==> src/rtl/goal_seek_ctrl_pkg.sv <==
// Shared types for the goal-seek controller: state encoding, H-bridge drive
// codes and duty-select levels.
package goal_seek_pkg;

  typedef enum logic [2:0] {
    ST_IDLE    = 3'd0,
    ST_SWEEP   = 3'd1,
    ST_ALIGN_R = 3'd2,
    ST_ALIGN_L = 3'd3,
    ST_BACKOFF = 3'd4,
    ST_PAUSE   = 3'd5
  } state_e;

  typedef struct packed {
    logic fwd_a;
    logic fwd_b;
    logic bwd_a;
    logic bwd_b;
  } drive_t;

  localparam drive_t DRV_STOP  = 4'b0000;
  localparam drive_t DRV_SPIN  = 4'b1001;
  localparam drive_t DRV_LEFT  = 4'b0110;
  localparam drive_t DRV_BACK  = 4'b0011;

  typedef enum logic [1:0] {DUTY_MIN, DUTY_MID, DUTY_MAX} duty_e;

  function automatic drive_t drive_of(state_e s);
    case (s)
      ST_SWEEP, ST_ALIGN_R: return DRV_SPIN;
      ST_ALIGN_L:           return DRV_LEFT;
      ST_BACKOFF:           return DRV_BACK;
      default:              return DRV_STOP;
    endcase
  endfunction

  function automatic duty_e duty_of(state_e s);
    case (s)
      ST_ALIGN_R, ST_ALIGN_L: return DUTY_MID;
      ST_BACKOFF:             return DUTY_MAX;
      default:                return DUTY_MIN;
    endcase
  endfunction

  // min = 0, mid = MSB only, max = all ones, for any duty width
  function automatic logic [31:0] duty_code(duty_e d, int unsigned w);
    case (d)
      DUTY_MIN: return 32'd0;
      DUTY_MID: return 32'd1 << (w - 1);
      default:  return (32'd1 << w) - 32'd1;
    endcase
  endfunction

endpackage

==> src/rtl/goal_seek_ctrl_if.sv <==
// Sensor inputs and motor/status outputs of the goal-seek controller.
interface goal_seek_ctrl_if #(
  parameter int N_CH   = 2,
  parameter int DUTY_W = 2
);
  localparam int SEL_W = (N_CH > 1) ? $clog2(N_CH) : 1;

  logic              enable;
  logic              pause;
  logic              inductance;
  logic [N_CH-1:0]   ir_hit;
  logic [SEL_W-1:0]  target_sel;
  logic              fwd_a, fwd_b, bwd_a, bwd_b;
  logic [DUTY_W-1:0] duty_a, duty_b;
  logic              done;
  logic              timeout;
  logic [2:0]        state_o;

  modport master (
    output enable, pause, inductance, ir_hit, target_sel,
    input  fwd_a, fwd_b, bwd_a, bwd_b, duty_a, duty_b, done, timeout, state_o
  );

  modport slave (
    input  enable, pause, inductance, ir_hit, target_sel,
    output fwd_a, fwd_b, bwd_a, bwd_b, duty_a, duty_b, done, timeout, state_o
  );
endinterface

==> src/rtl/goal_seek_ctrl_rise_detect.sv <==
// Registered rising-edge detector; the reset value of the history register
// decides whether a level already high at reset release counts as an edge.
module rise_detect #(
  parameter logic RST_VAL = 1'b0
) (
  input  logic clk,
  input  logic rst,
  input  logic d_i,
  output logic rise_o
);
  logic d_q;

  always_ff @(posedge clk or posedge rst)
    if (rst) d_q <= RST_VAL;
    else     d_q <= d_i;

  assign rise_o = d_i & ~d_q;
endmodule

==> src/rtl/goal_seek_ctrl.sv <==
// Goal-seek FSM: sweeps for the IR beacon, aligns on it, backs off the
// boundary wire, and can be paused or aborted at any time.
module goal_seek_ctrl
  import goal_seek_pkg::*;
#(
  parameter int N_CH           = 2,
  parameter int CNT_W          = 29,
  parameter int ALIGN_CYCLES   = 100_000_000,
  parameter int BACKOFF_CYCLES = 200_000_000,
  parameter int SWEEP_TIMEOUT  = 500_000_000,
  parameter int DUTY_W         = 2
) (
  input  logic           clk,
  input  logic           rst,
  goal_seek_ctrl_if.slave bus
);
  logic              en_rise;
  state_e            state_q, state_d, saved_q, saved_d;
  logic [CNT_W-1:0]  cnt_q, cnt_d, cnt_inc, cnt_lim;
  logic [N_CH-1:0]   tgt_mask;
  logic              tgt_hit, decoy_hit, done_d, timeout_d;
  drive_t            drv_q;
  logic [DUTY_W-1:0] duty_q;
  logic              done_q, timeout_q;

  // History resets high so an enable held through reset is not an edge
  rise_detect #(.RST_VAL(1'b1)) u_en_rise (
    .clk   (clk),
    .rst   (rst),
    .d_i   (bus.enable),
    .rise_o(en_rise)
  );

  always_comb begin
    tgt_mask = '0;
    if (32'(bus.target_sel) < N_CH) tgt_mask[bus.target_sel] = 1'b1;
  end

  assign tgt_hit   = |(bus.ir_hit & tgt_mask);
  assign decoy_hit = |(bus.ir_hit & ~tgt_mask);
  assign cnt_inc   = (&cnt_q) ? cnt_q : cnt_q + 1'b1;

  always_comb begin
    case (state_q)
      ST_SWEEP:   cnt_lim = CNT_W'(SWEEP_TIMEOUT - 1);
      ST_BACKOFF: cnt_lim = CNT_W'(BACKOFF_CYCLES - 1);
      default:    cnt_lim = CNT_W'(ALIGN_CYCLES - 1);
    endcase
  end

  always_comb begin
    state_d   = state_q;
    saved_d   = saved_q;
    cnt_d     = cnt_q;
    done_d    = 1'b0;
    timeout_d = 1'b0;
    if (state_q != ST_IDLE && !bus.enable) begin
      state_d = ST_IDLE;
      cnt_d   = '0;
    end else begin
      case (state_q)
        ST_IDLE: if (en_rise) begin
          state_d = ST_SWEEP;
          cnt_d   = '0;
        end
        // counter was held on entry, so resuming restores both state and count
        ST_PAUSE: if (!bus.pause) state_d = saved_q;
        default: begin
          if (bus.pause) begin
            state_d = ST_PAUSE;
            saved_d = state_q;
          end else if (bus.inductance && state_q != ST_BACKOFF) begin
            state_d = ST_BACKOFF;
            cnt_d   = '0;
          end else if (state_q == ST_SWEEP && (tgt_hit || decoy_hit)) begin
            state_d = tgt_hit ? ST_ALIGN_R : ST_ALIGN_L;
            cnt_d   = '0;
          end else if (cnt_q == cnt_lim) begin
            cnt_d = '0;
            case (state_q)
              ST_SWEEP: begin
                state_d   = ST_IDLE;
                timeout_d = 1'b1;
              end
              ST_BACKOFF: state_d = bus.inductance ? ST_BACKOFF : ST_SWEEP;
              default: begin
                state_d = ST_IDLE;
                done_d  = 1'b1;
              end
            endcase
          end else begin
            cnt_d = cnt_inc;
          end
        end
      endcase
    end
  end

  always_ff @(posedge clk or posedge rst)
    if (rst) begin
      state_q   <= ST_IDLE;
      saved_q   <= ST_IDLE;
      cnt_q     <= '0;
      drv_q     <= DRV_STOP;
      duty_q    <= '0;
      done_q    <= 1'b0;
      timeout_q <= 1'b0;
    end else begin
      state_q   <= state_d;
      saved_q   <= saved_d;
      cnt_q     <= cnt_d;
      drv_q     <= drive_of(state_d);
      duty_q    <= DUTY_W'(duty_code(duty_of(state_d), DUTY_W));
      done_q    <= done_d;
      timeout_q <= timeout_d;
    end

  assign bus.fwd_a   = drv_q.fwd_a;
  assign bus.fwd_b   = drv_q.fwd_b;
  assign bus.bwd_a   = drv_q.bwd_a;
  assign bus.bwd_b   = drv_q.bwd_b;
  assign bus.duty_a  = duty_q;
  assign bus.duty_b  = duty_q;
  assign bus.done    = done_q;
  assign bus.timeout = timeout_q;
  assign bus.state_o = state_q;
endmodule
==> src/flat_wrapper.sv <==
// flat-port wrapper written by rule: the top's interface ports become plain ports
module goal_seek_ctrl_flat import goal_seek_pkg::*;
#(
  parameter int N_CH           = 2,
  parameter int CNT_W          = 29,
  parameter int ALIGN_CYCLES   = 100_000_000,
  parameter int BACKOFF_CYCLES = 200_000_000,
  parameter int SWEEP_TIMEOUT  = 500_000_000,
  parameter int DUTY_W         = 2
)
  (clk, rst, bus_enable, bus_pause, bus_inductance, bus_ir_hit, bus_target_sel, bus_fwd_a, bus_fwd_b, bus_bwd_a, bus_bwd_b, bus_duty_a, bus_duty_b, bus_done, bus_timeout, bus_state_o);
  goal_seek_ctrl_if #(.N_CH(N_CH), .DUTY_W(DUTY_W)) bus_i ();
  input  logic clk;
  input  logic rst;
  input wire logic [$bits(bus_i.enable)-1:0] bus_enable;
  input wire logic [$bits(bus_i.pause)-1:0] bus_pause;
  input wire logic [$bits(bus_i.inductance)-1:0] bus_inductance;
  input wire logic [$bits(bus_i.ir_hit)-1:0] bus_ir_hit;
  input wire logic [$bits(bus_i.target_sel)-1:0] bus_target_sel;
  output wire logic [$bits(bus_i.fwd_a)-1:0] bus_fwd_a;
  output wire logic [$bits(bus_i.fwd_b)-1:0] bus_fwd_b;
  output wire logic [$bits(bus_i.bwd_a)-1:0] bus_bwd_a;
  output wire logic [$bits(bus_i.bwd_b)-1:0] bus_bwd_b;
  output wire logic [$bits(bus_i.duty_a)-1:0] bus_duty_a;
  output wire logic [$bits(bus_i.duty_b)-1:0] bus_duty_b;
  output wire logic [$bits(bus_i.done)-1:0] bus_done;
  output wire logic [$bits(bus_i.timeout)-1:0] bus_timeout;
  output wire logic [$bits(bus_i.state_o)-1:0] bus_state_o;
  assign bus_i.enable = bus_enable;
  assign bus_i.pause = bus_pause;
  assign bus_i.inductance = bus_inductance;
  assign bus_i.ir_hit = bus_ir_hit;
  assign bus_i.target_sel = bus_target_sel;
  assign bus_fwd_a = bus_i.fwd_a;
  assign bus_fwd_b = bus_i.fwd_b;
  assign bus_bwd_a = bus_i.bwd_a;
  assign bus_bwd_b = bus_i.bwd_b;
  assign bus_duty_a = bus_i.duty_a;
  assign bus_duty_b = bus_i.duty_b;
  assign bus_done = bus_i.done;
  assign bus_timeout = bus_i.timeout;
  assign bus_state_o = bus_i.state_o;
  goal_seek_ctrl #(.N_CH(N_CH), .CNT_W(CNT_W), .ALIGN_CYCLES(ALIGN_CYCLES), .BACKOFF_CYCLES(BACKOFF_CYCLES), .SWEEP_TIMEOUT(SWEEP_TIMEOUT), .DUTY_W(DUTY_W)) u_core (.clk(clk), .rst(rst), .bus(bus_i));
endmodule
==> config.mk <==
export PLATFORM = ihp-sg13g2
export DESIGN_NAME = goal_seek_ctrl_flat
export DESIGN_NICKNAME = d
export VERILOG_FILES = /design/src/rtl/goal_seek_ctrl_pkg.sv /design/src/rtl/goal_seek_ctrl_if.sv /design/src/rtl/goal_seek_ctrl_rise_detect.sv /design/src/rtl/goal_seek_ctrl.sv /design/src/flat_wrapper.sv
export SDC_FILE = /design/constraint.sdc
export NUM_CORES = 1
export LEC_CHECK = 0
export ABC_CLOCK_PERIOD_IN_PS = 2070
export BUFFER_PORTS_ARGS = -buffer_cell sg13g2_buf_4
export CAP_MARGIN = 10
export CORE_UTILIZATION = 49
export DETAILED_ROUTE_END_ITERATION = 12
export GPL_TIMING_DRIVEN = 0
export PLACE_DENSITY = 0.66
export RECOVER_POWER = 50
export SYNTH_ARGS = -nofsm -noshare
export SYNTH_HDL_FRONTEND = slang
export SYNTH_SLANG_ARGS = --single-unit
==> constraint.sdc <==
create_clock -name clk -period 2.07 [get_ports clk]
set_clock_uncertainty 0.1 [all_clocks]
set_input_delay 0.1035 -clock clk [delete_from_list [all_inputs] [get_ports clk]]
set_output_delay 0.1035 -clock clk [all_outputs]
set_load 0.005 [all_outputs]
After elaboration in Yosys (flattened, before gate mapping)
Index checks and enable logic that the tools add are counted.
Widths: inputs -> output; s select.
{ "word_totals": {"register_bits": 44, "in_bits": 8, "ramBits": 0, "wordCells": 92, "mem_bits_ro": 0, "n_memories": 0, "latchBits": 0} }
{ "classes": {"magnitude_cmp": 2, "bitwise_logic": 7, "mul": 0, "n_mux": 39, "n_eq_ne": 14, "n_shift": 0, "n_reduce_logical": 18, "div_mod_pow": 0, "add_sub_neg": 1} }
{ "op_table": {"columns": ["operator", "n"], "rows": [
  ["$mux 29", 7],
  ["$pmux 29 s2", 2],
  ["$add 29x1->29 const B", 1],
  ["$eq 29x29->1", 1],
  ["$reduce_and 29->1", 1],
  ["$mux 3", 9],
  ["$mux 1", 16],
  ["$pmux 4 s3", 1],
  ["$reduce_or 2->1", 6],
  ["$eq 3x3->1 const B", 3],
  ["$pmux 2 s2", 2],
  ["$eq 3x1->1 const B", 2],
  ["$eq 3x2->1 const B", 2],
  ["$ne 3x1->1 const B", 2],
  ["$ne 6x6->1 const B", 1],
  ["$pmux 3 s2", 1],
  ["$and 2x2->2", 2],
  ["$logic_and 1x1->1", 4],
  ["$reduce_and 4->1", 1],
  ["$logic_not 3->1", 1],
  ["$ne 3x3->1 const B", 1],
  ["$not 1->1", 3],
  ["$reduce_bool 3->1", 1],
  ["$eq 2x1->1 const B", 1],
  ["other kinds (10)", 10]
]} }

Longest topological paths before layout
Gate-level depths: netlist of the first run.
{ "logic_depth": {"word_depth": 19, "mapped_depth": 10, "depth_no_buf": 8} }

By module
From an unflattened synthesis of the first run, not the netlist that was laid out.
{ "hier_totals": {"cells_unflattened": 346, "hier_area_um2": 4985.3} }
{ "modules_own_cells": {"columns": ["module", "area_each_um2", "cells_each", "instances"], "rows": [
  ["goal_seek_ctrl", 4916.3, 342, 1],
  ["rise_detect", 68.9, 4, 1]
]} }

Least setup slack after synthesis of the first run
No wires, ideal clock.
{ "synth_path": {"path_type": "reg-to-reg", "from": "reg u_core.cnt_q[0]", "to": "reg u_core.cnt_q[6]", "setup_ns": 0.124, "path_buffers": 2, "t_required_ns": 1.846, "slack_ns": 0.420, "stages_incl_launch_ff": 10, "arrival_time_ns": 1.427, "cell_sequence": "dfrbpq_1 -> and4_1 -> nand4_1 -> nor4_2 -> a221oi_1 -> buf_4 -> and2_1 -> buf_4 -> nand3_1 -> o21ai_1"} }
{ "synth_via": {"elab_chain_cells": 8, "word_cells_on_any_way": 12, "cone_classes": "1 x add/sub; 2 x eq/ne; 7 x mux; 2 x reduce/logical"} }
{ "synth_rtl": {"columns": ["element", "line_no", "source"], "rows": [
  ["start: declaration", "goal_seek_ctrl.sv:19", "logic [CNT_W-1:0] cnt_q, cnt_d, cnt_inc, cnt_lim;"],
  ["start signal: assignment", "goal_seek_ctrl.sv:111", "cnt_q <= cnt_d;"],
  ["$add 29x1->29", "goal_seek_ctrl.sv:41", "assign cnt_inc = (&cnt_q) ? cnt_q : cnt_q + 1'b1;"],
  ["$mux 29", "goal_seek_ctrl.sv:41", null],
  ["$mux 29", "goal_seek_ctrl.sv:78", "end else if (cnt_q == cnt_lim) begin"],
  ["$mux 29", "goal_seek_ctrl.sv:75", "end else if (state_q == ST_SWEEP && (tgt_hit || decoy_hit)) begin"],
  ["$mux 29", "goal_seek_ctrl.sv:72", "end else if (bus.inductance && state_q != ST_BACKOFF) begin"],
  ["$mux 29", "goal_seek_ctrl.sv:69", "if (bus.pause) begin"],
  ["$pmux 29 s2", "goal_seek_ctrl.sv:61", "case (state_q)"],
  ["$mux 29", "goal_seek_ctrl.sv:57", "if (state_q != ST_IDLE && !bus.enable) begin"]
]} }
Parallel ways exist; a longest one is shown, timed or not. The select of a mux whose other input is x is not followed.
A chain may end at the register's enable or synchronous reset.

Worst setup path after layout of the first run
{ "layout_path": {"from": "reg u_core.state_q[1] (netlist: u_core.bus.state_o[1])", "to": "reg u_core.cnt_q[18]"} }
{ "layout_via": {"elab_chain_cells": 9, "word_cells_on_any_way": 22, "cone_classes": "9 x eq/ne; 7 x mux; 6 x reduce/logical"} }
{ "layout_rtl": {"columns": ["element", "line_no", "source"], "rows": [
  ["start: declaration", "goal_seek_ctrl.sv:18", "state_e state_q, state_d, saved_q, saved_d;"],
  ["start signal: assignment", "goal_seek_ctrl.sv:109", "state_q <= state_d;"],
  ["$eq 3x3->1 / $eq 3x1->1 (equally long branches)", "goal_seek_ctrl.sv:44, goal_seek_ctrl.sv:75", null],
  ["$pmux 29 s2", "goal_seek_ctrl.sv:44", "case (state_q)"],
  ["$eq 29x29->1", "goal_seek_ctrl.sv:78", null],
  ["$mux 29", "goal_seek_ctrl.sv:78", null],
  ["$mux 29", "goal_seek_ctrl.sv:75", null],
  ["$mux 29", "goal_seek_ctrl.sv:72", null],
  ["$mux 29", "goal_seek_ctrl.sv:69", null],
  ["$pmux 29 s2", "goal_seek_ctrl.sv:61", null],
  ["$mux 29", "goal_seek_ctrl.sv:57", null]
]} }
Parallel ways exist; a longest one is shown, timed or not. The select of a mux whose other input is x is not followed.

==> run summary, run 1 <==
- sg13g2_nor4_2 — slowest cell on the critical path
- 453 nW/um^2 — power per standard cell area
- 0 — residual antenna-violating net count after detailed routing
- 5.19 mm — Metal2 Wirelength
- 50.5% — initial cell density of the core
- sg13g2_o21ai_1 (57), sg13g2_dfrbpq_1 (44), sg13g2_buf_1 (37), sg13g2_nand2_1 (37), sg13g2_buf_4 (24) — most frequent cells in the layout
- done — TritonCTS clock tree
- sg13g2_dfrbpq_1 — predominant post-synthesis flop cell
- 10.2 mm — final WL
- 0 ps — summed negative setup slack over all endpoints
- 0.512 GHz — Max Freq
- 240 ps — largest stage delay on the critical path
- 26 — number of rows created at floorplan
- 284 nW — leakage power summed over all cells
- 58.0% — share of the core filled with cells in the final layout
- 1 — total of warnings raised by yosys
- 203 — Iter 0 DRT Violations
- 94.3% — period utilisation layout
- 5750 um^2 — post-route standard cell area excluding fillers
- 2,733 — via count of the first global-routing pass
- 19.1% — post-synthesis compound-gate area fraction
- 80.4% — worst rel slew slack
- 0 — number of failing setup endpoints in the final timing report
- 18,500 um^2 — die area
- 492 ps — actual slew at the worst max-slew pin
- 29 — number of distinct standard cells referenced by the synthesized netlist
- 25.0 um — average wire per cell in the routed design
- buf_2 -> buf_1 -> nand2b_2 -> nor4_2 -> a21oi_1 -> nor4_2 -> nor2_1 -> buf_2 -> buf_1 -> a21o_1 -> a21o_1 — CP Cell Sequence
- 1950 ps — fin crit period
- 7.53 mm — HPWL after detailed placement
- 44 — clock sink count
- 3 — CTS HTree Levels
- 0 — pins over their slew limit
- flip-flop — capturing element type of the critical path
- 21 — Boundary Pins
- 5010 um^2 — post-synthesis instance area
- 628 um — Metal4 WL
- 10.8% — proportion of layout cells with a drive suffix above 1
- 340 — cell count after synthesis
- 4.30 mm — Metal3 Routed Length
- 380 — number of placed cells counting well taps
- 2 — buffer depth of the longest clock path
- 9 — number of buffers added by the clock tree synthesis step
- 348 — number of nets produced by synthesis
- flip-flop — startpoint class of the critical path
- 230 ps — Clock Latency Late Sink
- 136 um — die extent in y
- 0 — number of max-fanout violations in the final report
- flip-flop to flip-flop — critical path class
- 1.45% — mux contribution to synthesized area
- 412 — number of nets in the layout
- sg13g2_o21ai_1 — leading cell type in the layout, fill and taps excluded
- 31.6 ps — smallest hold slack
- 2090 ps — critical path data required time
- sg13g2_buf_4 — Clock Tree Root
- 406 — Cell Count, Final, Fillers Out
- 5 — Pre-antenna DRT Iters
- 0.436 — last weighted congestion value of the routability-driven placer
- 2,752 — total vias in the final route
- 18 — number of I/O port buffers
- 9910 um^2 — core region area
- 1970 ps — crit path DAT
- 0 — count of inserted tapcells
- 50 ps — clock slew at the register clock pins of the worst setup and hold paths
- 14.9% — Layout Area Growth over Synthesis
- primary input to flip-flop — Hold/Removal Path Class
- 0 — overflow left after global routing
- 0 — total DRC errors in the routed layout
- 30.4% — post-synthesis simple-gate area fraction
- 0 — number of inserted diodes
- 44 — post-synthesis sequential element count
- 16.7 mm — first-pass GRT wire length
- completed — result of the run
- 0.00515 V — Peak supply drop
- 9 — largest net degree at the start of global routing
- 6.78 — routed via count divided by cell count
- 0 — number of maximum-capacitance violations
- simple AND/OR/NAND/NOR gates — main combinational cell family by area after synthesis
- 14.7 um^2 — average footprint of a synthesized cell
- 5430 um^2 — DP Area
- 136 um — x dimension of the die
- 7.93% — total track usage
- 8 — Max FO, Critical Path
- 0.580% — xor-xnor portion of the synthesized cell area
- 0 — initial antenna violation count
- 0 — final-report hold violation count
- 43.1% — sequential area share after synthesis
-- per-stage QoR --
stage          worst slack, ps  total power, mW
2_1_floorplan              420             1.91
3_3_place_gp              76.8             2.17
3_5_place_dp              -280             2.22
4_1_cts                   3.83             2.60
5_1_grt                  -27.8             2.75
6_report                   118             2.60
-- critical path: cells and delay by family (launching register included) --
kind,cells,cell delay [ps]
buffers and inverters,4,500
and+or+nand+nor,4,690
DFF,1,180
AOI/OAI and AO/OA,3,370
-- worst paths after layout --
check	from	end	slack, ps	cells past startpoint
max in group asynchronous	rst	u_core.bus.state_o[1]	1240	4
min in group asynchronous	rst	u_core.cnt_q[26]	310	3
worst min register to register	u_core.saved_q[1]	u_core.saved_q[1]	210	2
worst min-delay path	bus_ir_hit[1]	u_core.bus.timeout	30	3
worst max-delay path	u_core.bus.state_o[1]	u_core.cnt_q[18]	120	11
worst max register to register	u_core.bus.state_o[1]	u_core.cnt_q[18]	120	11
-- power breakdown --
group | switching (mW) | internal, mW
registers | 0.0407 | 1.28
clock network | 0.200 | 0.166
logic | 0.501 | 0.416
total | 0.742 | 1.86
-- final cells by class --
| cell class | count | area, um^2 |
|---|---|---|
| fillers | 557 | 4160 |
| multi-input cells | 264 | 2620 |
| flip-flops and latches | 44 | 2160 |
| repair buffers | 53 | 550 |
| plain buffers | 19 | 200 |
| clock buffers | 9 | 131 |
| inverters | 13 | 70.8 |
| clock inverters | 4 | 21.8 |
-- registers in the layout, summed over array words and instances, names as in the netlist --
| name | flops |
|---|---|
| u_core.bus.fwd_b | 1 |
| u_core.cnt_q | 29 |
| u_core.u_en_rise.d_q | 1 |
| u_core.saved_q | 3 |
| u_core.bus.bwd_b | 1 |
| u_core.bus.fwd_a | 1 |
| u_core.bus.timeout | 1 |
| u_core.bus.done | 1 |
| u_core.bus.bwd_a | 1 |
| u_core.bus.state_o | 3 |
| u_core.bus.duty_a | 2 |
-- cell families (layout without fill, tap and decap cells) --
kind of cell	after synthesis	in the layout
mux	4	4
xor+xnor	2	2
flops	44	44
simple gates	163	163
compound gates	95	95
buf+inv	32	98
-- cell usage after synthesis (5+ instances only) --
master           instances  area share, %
sg13g2_inv_1            13            1.4
sg13g2_nand3_1          16            2.9
sg13g2_nand2_1          37            5.4
sg13g2_buf_1            10            1.4
sg13g2_dfrbpq_1         44             43
sg13g2_nor2_1           18            2.6
sg13g2_a21oi_1          15            2.7
sg13g2_nand2b_1         13            2.4
sg13g2_nand4_1           7            1.5
sg13g2_o21ai_1          57             10
sg13g2_and2_1           14            2.5
sg13g2_a221oi_1          5            1.4
sg13g2_a21o_1           18            4.6
sg13g2_nor4_1           11            2.4
sg13g2_and4_1            6            1.7
sg13g2_nor3_1           19            3.4
sg13g2_and3_1            5            1.3
-- what timing repair did --
action / CTS / global route
hold buffers: 2 / 0
endpoints found under the hold margin: 1 / 0
pin swaps: 2 / 4
setup buffers: 3 / 8
cloned: 0 / 0
resized for setup: 3 / 8
setup endpoints to repair: 22 / 18
-- per-layer routing --
layer | track usage [%] | part of all wire, % | vias to the layer above
Metal1 | - | - | 1385
Metal2 | 19.9 | 51 | 1242
Metal5 | 0 | 0.37 | -
Metal4 | 0.331 | 6.2 | 5
Metal3 | 12.4 | 42 | 120
Power figures use the tool's default switching activity.
==> inputs of run 2 (changes only) <==
--- a/config.mk
+++ b/config.mk
@@ -8,6 +8,7 @@
 export ABC_CLOCK_PERIOD_IN_PS = 2070
 export BUFFER_PORTS_ARGS = -buffer_cell sg13g2_buf_4
 export CAP_MARGIN = 10
+export CORE_ASPECT_RATIO = 1.2
 export CORE_UTILIZATION = 49
 export DETAILED_ROUTE_END_ITERATION = 12
 export GPL_TIMING_DRIVEN = 0
==> run 2 against run 1 <==
- power up 0.84%
- largest power group unchanged
- largest cell class unchanged
- sequential power about the same
- final area about the same
==> run summary, run 2 (synthesized netlist as in run 1, its figures left out) <==
- 11.4% — proportion of layout cells with a drive suffix above 1, +0.52 points
- 0 — overflow left after global routing, unchanged
- 0 — initial antenna violation count, unchanged
- 0 — pins over their slew limit, unchanged
- 2 — buffer depth of the longest clock path, unchanged
- 18 — number of I/O port buffers, unchanged
- 44 — clock sink count, unchanged
- 8 — Max FO, Critical Path, unchanged
- flip-flop — startpoint class of the critical path
- primary input to flip-flop — Hold/Removal Path Class
- sg13g2_o21ai_1 (57), sg13g2_dfrbpq_1 (44), sg13g2_nand2_1 (37) — most frequent cells in the layout
- done — TritonCTS clock tree
- 0.521 GHz — Max Freq, +1.7%
- 0 — total DRC errors in the routed layout, unchanged
- 92.7% — period utilisation layout, -1.6 points
- 0 — number of failing setup endpoints in the final timing report, unchanged
- u_core.cnt_q[22] — RR Startpoint
- u_core.cnt_q[22] — first element of the critical path
- 2100 ps — critical path data required time, about the same
- 411 — number of nets in the layout, -0.24%
- 14.8% — Layout Area Growth over Synthesis, about the same
- completed — result of the run
- 146 um — die extent in y, +7.1%
- 29 — flip-flop count of the largest register after layout, unchanged
- 267 — Iter 0 DRT Violations, +32%
- 0.436 — last weighted congestion value of the routability-driven placer, unchanged
- 0 — number of maximum-capacitance violations, unchanged
- 25.5 um — average wire per cell in the routed design, +2.1%
- 4 — Pre-antenna DRT Iters, -1
- 0 — number of max-fanout violations in the final report, unchanged
- 515 — Fillers, -7.5%
- 28 — number of rows created at floorplan, +7.7%
- flip-flop — capturing element type of the critical path
- -321 ps — dpl ws, -40.3 ps
- bus_ir_hit[1] — Hold Crit Start
- sg13g2_o21ai_1 — leading cell type in the layout, fill and taps excluded
- 2,568 — via count of the first global-routing pass, -6.0%
- 240 ps — Clock Latency Late Sink, about the same
- 457 nW/um^2 — power per standard cell area, +0.94%
- 277 nW — leakage power summed over all cells, -2.5%
- 405 — Cell Count, Final, Fillers Out, -0.25%
- 0 ps — summed negative setup slack over all endpoints, unchanged
- sg13g2_buf_4 — Clock Tree Root
- 379 — number of placed cells counting well taps, -0.26%
- flip-flop to flip-flop — critical path class
- 16.1 mm — first-pass GRT wire length, -3.1%
- 9700 um^2 — core region area, -2.1%
- 10.3 mm — final WL, +1.9%
- 0 — final-report hold violation count, unchanged
- 21.4% — Metal2 global-route usage, +1.4 points
- 127 um — x dimension of the die, -6.5%
- 5740 um^2 — post-route standard cell area excluding fillers, about the same
- Metal2 — routing layer with the top usage in global route
- 5420 um^2 — DP Area, -0.13%
- 2620 um^2 — area taken by multi-input logic gates, unchanged
- 42.4 ps — smallest hold slack, +10.8 ps
- 2,764 — total vias in the final route, +0.44%
- 521 ps — actual slew at the worst max-slew pin, +29.1 ps
- 1920 ps — fin crit period, -33.5 ps
- 18,500 um^2 — die area, +0.16%
- 51.6% — initial cell density of the core, +1.1 points
- 151 ps — worst path setup slack after routing, +33.5 ps
- 0 — count of inserted tapcells, unchanged
- u_core.cnt_q — register with the highest flop count
- 3 — CTS HTree Levels, unchanged
- 21 — Boundary Pins, unchanged
- 0.00411 V — Peak supply drop, -20%
- false — setup repair after global routing missed its margin
- 9 — number of buffers added by the clock tree synthesis step, unchanged
- 7.86% — total track usage, -0.067 points
- 1940 ps — crit path DAT, -30 ps
- 0.324% — Metal4 track utilization from global routing, -0.0073 points
- 2160 um^2 — register cell area after layout, unchanged
- 0 — number of inserted diodes, unchanged
- 0 — residual antenna-violating net count after detailed routing, unchanged
- 79.2% — worst rel slew slack, -1.2 points
- 9 — largest net degree at the start of global routing, unchanged
- 50 ps — clock slew at the register clock pins of the worst setup and hold paths, about the same
- 10.9% — global-route Metal3 utilization, -1.5 points
- 6.82 — routed via count divided by cell count, +0.68%
- 7.64 mm — HPWL after detailed placement, +1.4%
-- run 2: cell count changes in the layout (fill, tap and decap cells not counted), sizes merged --
| cell | before | now |
|---|---|---|
| dlygate4sd2 | 7 | 6 |
-- run 2: report_power, final --
| group | internal, mW | total [mW] | switching [mW] |
|---|---|---|---|
| clock | 0.166 | 0.376 | 0.210 |
| sequential | 1.28 | 1.32 | 0.0409 |
| combinational | 0.423 | 0.931 | 0.508 |
| total | 1.87 | 2.63 | 0.758 |
-- run 2: final timing paths --
check / to / slack (ps) / cells after the start
worst min-delay path: u_core.bus.timeout / 40 / 3
worst max-delay path: u_core.cnt_q[18] / 150 / 9
worst max register to register: u_core.cnt_q[18] / 150 / 9
min in group asynchronous: u_core.cnt_q[2] / 310 / 3
max in group asynchronous: u_core.cnt_q[0] / 1240 / 4
worst min register to register: u_core.saved_q[1] / 200 / 2
-- run 2: worst max-delay path: stages (launching register included) --
cell and delay, ps:
sg13g2_dfrbpq_1 240, sg13g2_nand4_1 240, sg13g2_nor4_2 270, sg13g2_nand2_1 180, sg13g2_nor4_2 170, sg13g2_nor2_1 120
sg13g2_buf_2 110, sg13g2_buf_1 150, sg13g2_a21o_1 140, sg13g2_a21o_1 110
-- run 2: repair_timing --
item                       CTS  global route
setup buffers                6             5
setup endpoints to repair   22            18
hold endpoints to repair     1             0
pin swaps                    3             1
hold buffers                 2             0
resized for setup            4             6
-- run 2: area by class of cell --
cell class / count / share of cell area [%]
multi-input cells: 264 / 45.6
flip-flops and latches: 44 / 37.5
repair buffers: 52 / 9.48
plain buffers: 19 / 3.47
clock buffers: 9 / 2.27
inverters: 13 / 1.23
clock inverters: 4 / 0.379
-- run 2: metrics by stage --
stage	util [%]	power, mW
CTS	58.5	2.61
global placement	54.3	2.17
finish	59.2	2.63
floorplan	-	1.91
global route	59.2	2.77
detailed placement	55.9	2.22
-- run 2: routing by layer --
metal,wire [um],vias to the layer above
Metal1,-,1381
Metal2,5390,1273
Metal3,4120,110
Metal4,839,0
Metal5,0,-
==> inputs of run 3 (changes only) <==
--- a/config.mk
+++ b/config.mk
@@ -16,4 +16,5 @@
 export RECOVER_POWER = 50
 export SYNTH_ARGS = -nofsm -noshare
 export SYNTH_HDL_FRONTEND = slang
+export SYNTH_HIERARCHICAL = 1
 export SYNTH_SLANG_ARGS = --single-unit
==> run 3 against run 2 <==
- combinational power fell by 7.3%
- sequential share of layout area rose by 0.11 points
- fmax fell by 2.3%
- setup slack got worse by 46 ps
- cell count rose by 0.74%
- largest power group unchanged
- largest cell class unchanged
- register-to-register slack got worse by 50 ps
- final area barely moved
- critical path type unchanged
- critical path depth rose by 2
==> run summary, run 3 <==
- completed — result of the run
- 44 — clock sink count, unchanged
- 0 — total DRC errors in the routed layout, unchanged
- 0 — overflow left after global routing, unchanged
- 16.5 mm — first-pass GRT wire length, +2.1%
- 386 — number of placed cells counting well taps, +1.8%
- 0 — residual antenna-violating net count after detailed routing, unchanged
- 0 ps — summed negative setup slack over all endpoints, unchanged
- 94.9% — period utilisation layout, +2.2 points
- sg13g2_buf_4 — Clock Tree Root
- 0 — number of inserted diodes, unchanged
- 2 — buffer depth of the longest clock path, unchanged
- 50 ps — clock slew at the register clock pins of the worst setup and hold paths, about the same
- 1970 ps — fin crit period, +46.1 ps
- 0.436 — last weighted congestion value of the routability-driven placer, unchanged
- 9 — number of buffers added by the clock tree synthesis step, unchanged
- 127 um — x dimension of the die, -0.15%
- 5 — total of warnings raised by yosys, +4
- 146 um — die extent in y, -0.15%
- 408 — Cell Count, Final, Fillers Out, +0.74%
- 4 — Pre-antenna DRT Iters, unchanged
- 4990 um^2 — post-synthesis instance area, -0.40%
- 20 — number of I/O port buffers, +2
- 8 — Max FO, Critical Path, unchanged
- 0 — number of max-fanout violations in the final report, unchanged
- 451 nW/um^2 — power per standard cell area, -1.4%
- sg13g2_dfrbpq_1 — predominant post-synthesis flop cell
- 3 — CTS HTree Levels, unchanged
- 10.5% — proportion of layout cells with a drive suffix above 1, -0.82 points
- flip-flop to flip-flop — critical path class
- 21 — Boundary Pins, unchanged
- 51.4% — initial cell density of the core, -0.21 points
- 354 — number of nets produced by synthesis, +1.7%
- 6.65 — routed via count divided by cell count, -2.5%
- 0 — pins over their slew limit, unchanged
- 29 — flip-flop count of the largest register after layout, unchanged
- 0 — final-report hold violation count, unchanged
- 0.509 GHz — Max Freq, -2.3%
- 240 ps — Clock Latency Late Sink, about the same
- 14.4 um^2 — average footprint of a synthesized cell, -2.1%
- 9700 um^2 — core region area, unchanged
- 558 — Fillers, +8.3%
- sg13g2_inv_1 — leading cell type in the layout, fill and taps excluded
- 364 ps — actual slew at the worst max-slew pin, -158 ps
- 9 — largest net degree at the start of global routing, unchanged
- 269 nW — leakage power summed over all cells, -3.0%
- sg13g2_inv_1 (44), sg13g2_dfrbpq_1 (41), sg13g2_nand2_1 (32) — most frequent cells in the layout
- 28 — number of rows created at floorplan, unchanged
- 44 — post-synthesis sequential element count, unchanged
- sg13g2_dfrbpq_1 — cell type with the largest total area after synthesis
- 0.00444 V — Peak supply drop, +8.2%
- sg13g2_dfrbpq_1 (43%), sg13g2_o21ai_1 (5.3%), sg13g2_nand2_1 (4.7%), sg13g2_inv_1 (4.4%), sg13g2_nand4_1 (4.1%) — most area-consuming cells after synthesis
- 0 — number of failing setup endpoints in the final timing report, unchanged
- 30 — number of distinct standard cells referenced by the synthesized netlist, +3.4%
- 31.8% — post-synthesis simple-gate area fraction, +1.4 points
- simple AND/OR/NAND/NOR gates — main combinational cell family by area after synthesis
- 346 — cell count after synthesis, +1.8%
- 414 — number of nets in the layout, +0.73%
- 0 — initial antenna violation count, unchanged
- 15.2% — Layout Area Growth over Synthesis
- 7.94% — total track usage, +0.077 points
- 1980 ps — crit path DAT, +40 ps
- 230 — Iter 0 DRT Violations, -14%
- sg13g2_dfrbpq_1 (44), sg13g2_inv_1 (40), sg13g2_nand2_1 (32) — most numerous cell types in the synthesized netlist
- 2,714 — total vias in the final route, -1.8%
- 10.2 mm — final WL, -1.6%
- 43.2% — Yosys top cell area share, +0.18 points
- sg13g2_dfrbpq_1 — most numerous cell in the Yosys netlist
- 0 — count of inserted tapcells, unchanged
- flip-flop — capturing element type of the critical path
- 0.582% — xor-xnor portion of the synthesized cell area, +0.0024 points
- 2.59 mW — sum of internal, switching and leakage power, -1.4%
- 14.7% — post-synthesis compound-gate area fraction, -4.4 points
- done — TritonCTS clock tree
- 18,500 um^2 — die area, -0.30%
- u_core/cnt_q — register with the highest flop count
- 25.0 um — average wire per cell in the routed design, -2.3%
- 85.5% — worst rel slew slack, +6.3 points
- 12.7 ps — smallest hold slack, -29.7 ps
- 2,582 — via count of the first global-routing pass, +0.55%
- 7.67 mm — HPWL after detailed placement, +0.35%
- 0 — number of maximum-capacitance violations, unchanged
- primary input to flip-flop — Hold/Removal Path Class
- 2080 ps — critical path data required time, -20 ps
- 2.55% — mux contribution to synthesized area, +1.1 points
- flip-flop — startpoint class of the critical path
- 43.2% — sequential area share after synthesis, +0.18 points
-- run 3: cell count changes in the layout (fill, tap and decap cells not counted), sizes merged, moves of 4 or more --
cell and delta:
inv +27, nand2 -5, nor3 -11, o21ai -28, nor2 +6, a21o -14
or4 +4, buf -15, nand4 +12, dlygate4sd2 +5, nor4 -5, a22oi +18
-- run 3: through the flow --
| stage | util [%] | cell area, um^2 | worst slack [ps] |
|---|---|---|---|
| 3_3_place_gp | 54.4 | 5280 | 103 |
| 4_1_cts | 58.4 | 5670 | 2.35 |
| 3_5_place_dp | 55.9 | 5420 | -304 |
| 2_1_floorplan | - | 4990 | 442 |
| 5_1_grt | 59.2 | 5740 | -1.38 |
| 6_report | 59.2 | 5740 | 105 |
-- run 3: worst max-delay path, cell delays in order, from the launching register on --
cell             delay, ps
sg13g2_dfrbpq_1        250
sg13g2_and4_1          240
sg13g2_and2_1          110
sg13g2_buf_1           150
sg13g2_and2_1          190
sg13g2_nand4_1         140
sg13g2_and3_2          150
sg13g2_nor2_2          120
sg13g2_buf_8           130
sg13g2_buf_8            80
sg13g2_buf_2           130
sg13g2_a22oi_1          70
-- run 3: per-layer routing --
metal / global-route usage, % / wire (um) / up-vias
Metal1: - / - / 1387
Metal2: 21.2 / 5510 / 1261
Metal4: 0.249 / 390 / 0
Metal3: 11.3 / 4280 / 66
Metal5: 0 / 0 / -
-- run 3: kinds of logic after synthesis --
logic type             after synthesis
AO/OA/AOI/OAI                       73
XOR/XNOR                             2
buffers and inverters               54
flip-flops                          44
multiplexers                         7
AND/OR/NAND/NOR                    166
-- run 3: path summary, 6_finish.rpt --
path / cells past startpoint / startpoint / endpoint / slack, ps
hold / removal: 4 / bus_inductance / u_core/bus.done / 10
hold reg to reg: 2 / u_core/saved_q[0] / u_core/saved_q[0] / 210
setup / recovery: 11 / u_core/cnt_q[4] / u_core/cnt_q[15] / 100
min in group asynchronous: 3 / rst / u_core/u_en_rise/d_q / 500
setup reg to reg: 11 / u_core/cnt_q[4] / u_core/cnt_q[15] / 100
max in group asynchronous: 5 / rst / u_core/cnt_q[17] / 760
-- run 3: report_power, final --
group / internal [mW] / switching (mW)
logic: 0.398 / 0.465
registers: 1.30 / 0.0550
clock network: 0.166 / 0.202
-- run 3: layout make-up --
type / count / area (um^2) / share of cell area, %
Inverter: 40 / 218 / 3.79
Sequential cell: 44 / 2160 / 37.6
Multi-Input combinational cell: 248 / 2480 / 43.2
Clock inverter: 4 / 21.8 / 0.379
Timing Repair Buffer: 50 / 597 / 10.4
Clock buffer: 9 / 131 / 2.27
Buffer: 13 / 132 / 2.31
-- run 3: timing repair --
item                                   in CTS  in global routing
gates cloned                                0                  0
gates resized for setup                     8                 13
pin swaps                                   2                  4
endpoints found under the hold margin       3                  0
setup endpoints to repair                  21                 26
hold buffers                                4                  0
setup buffers                               2                  4
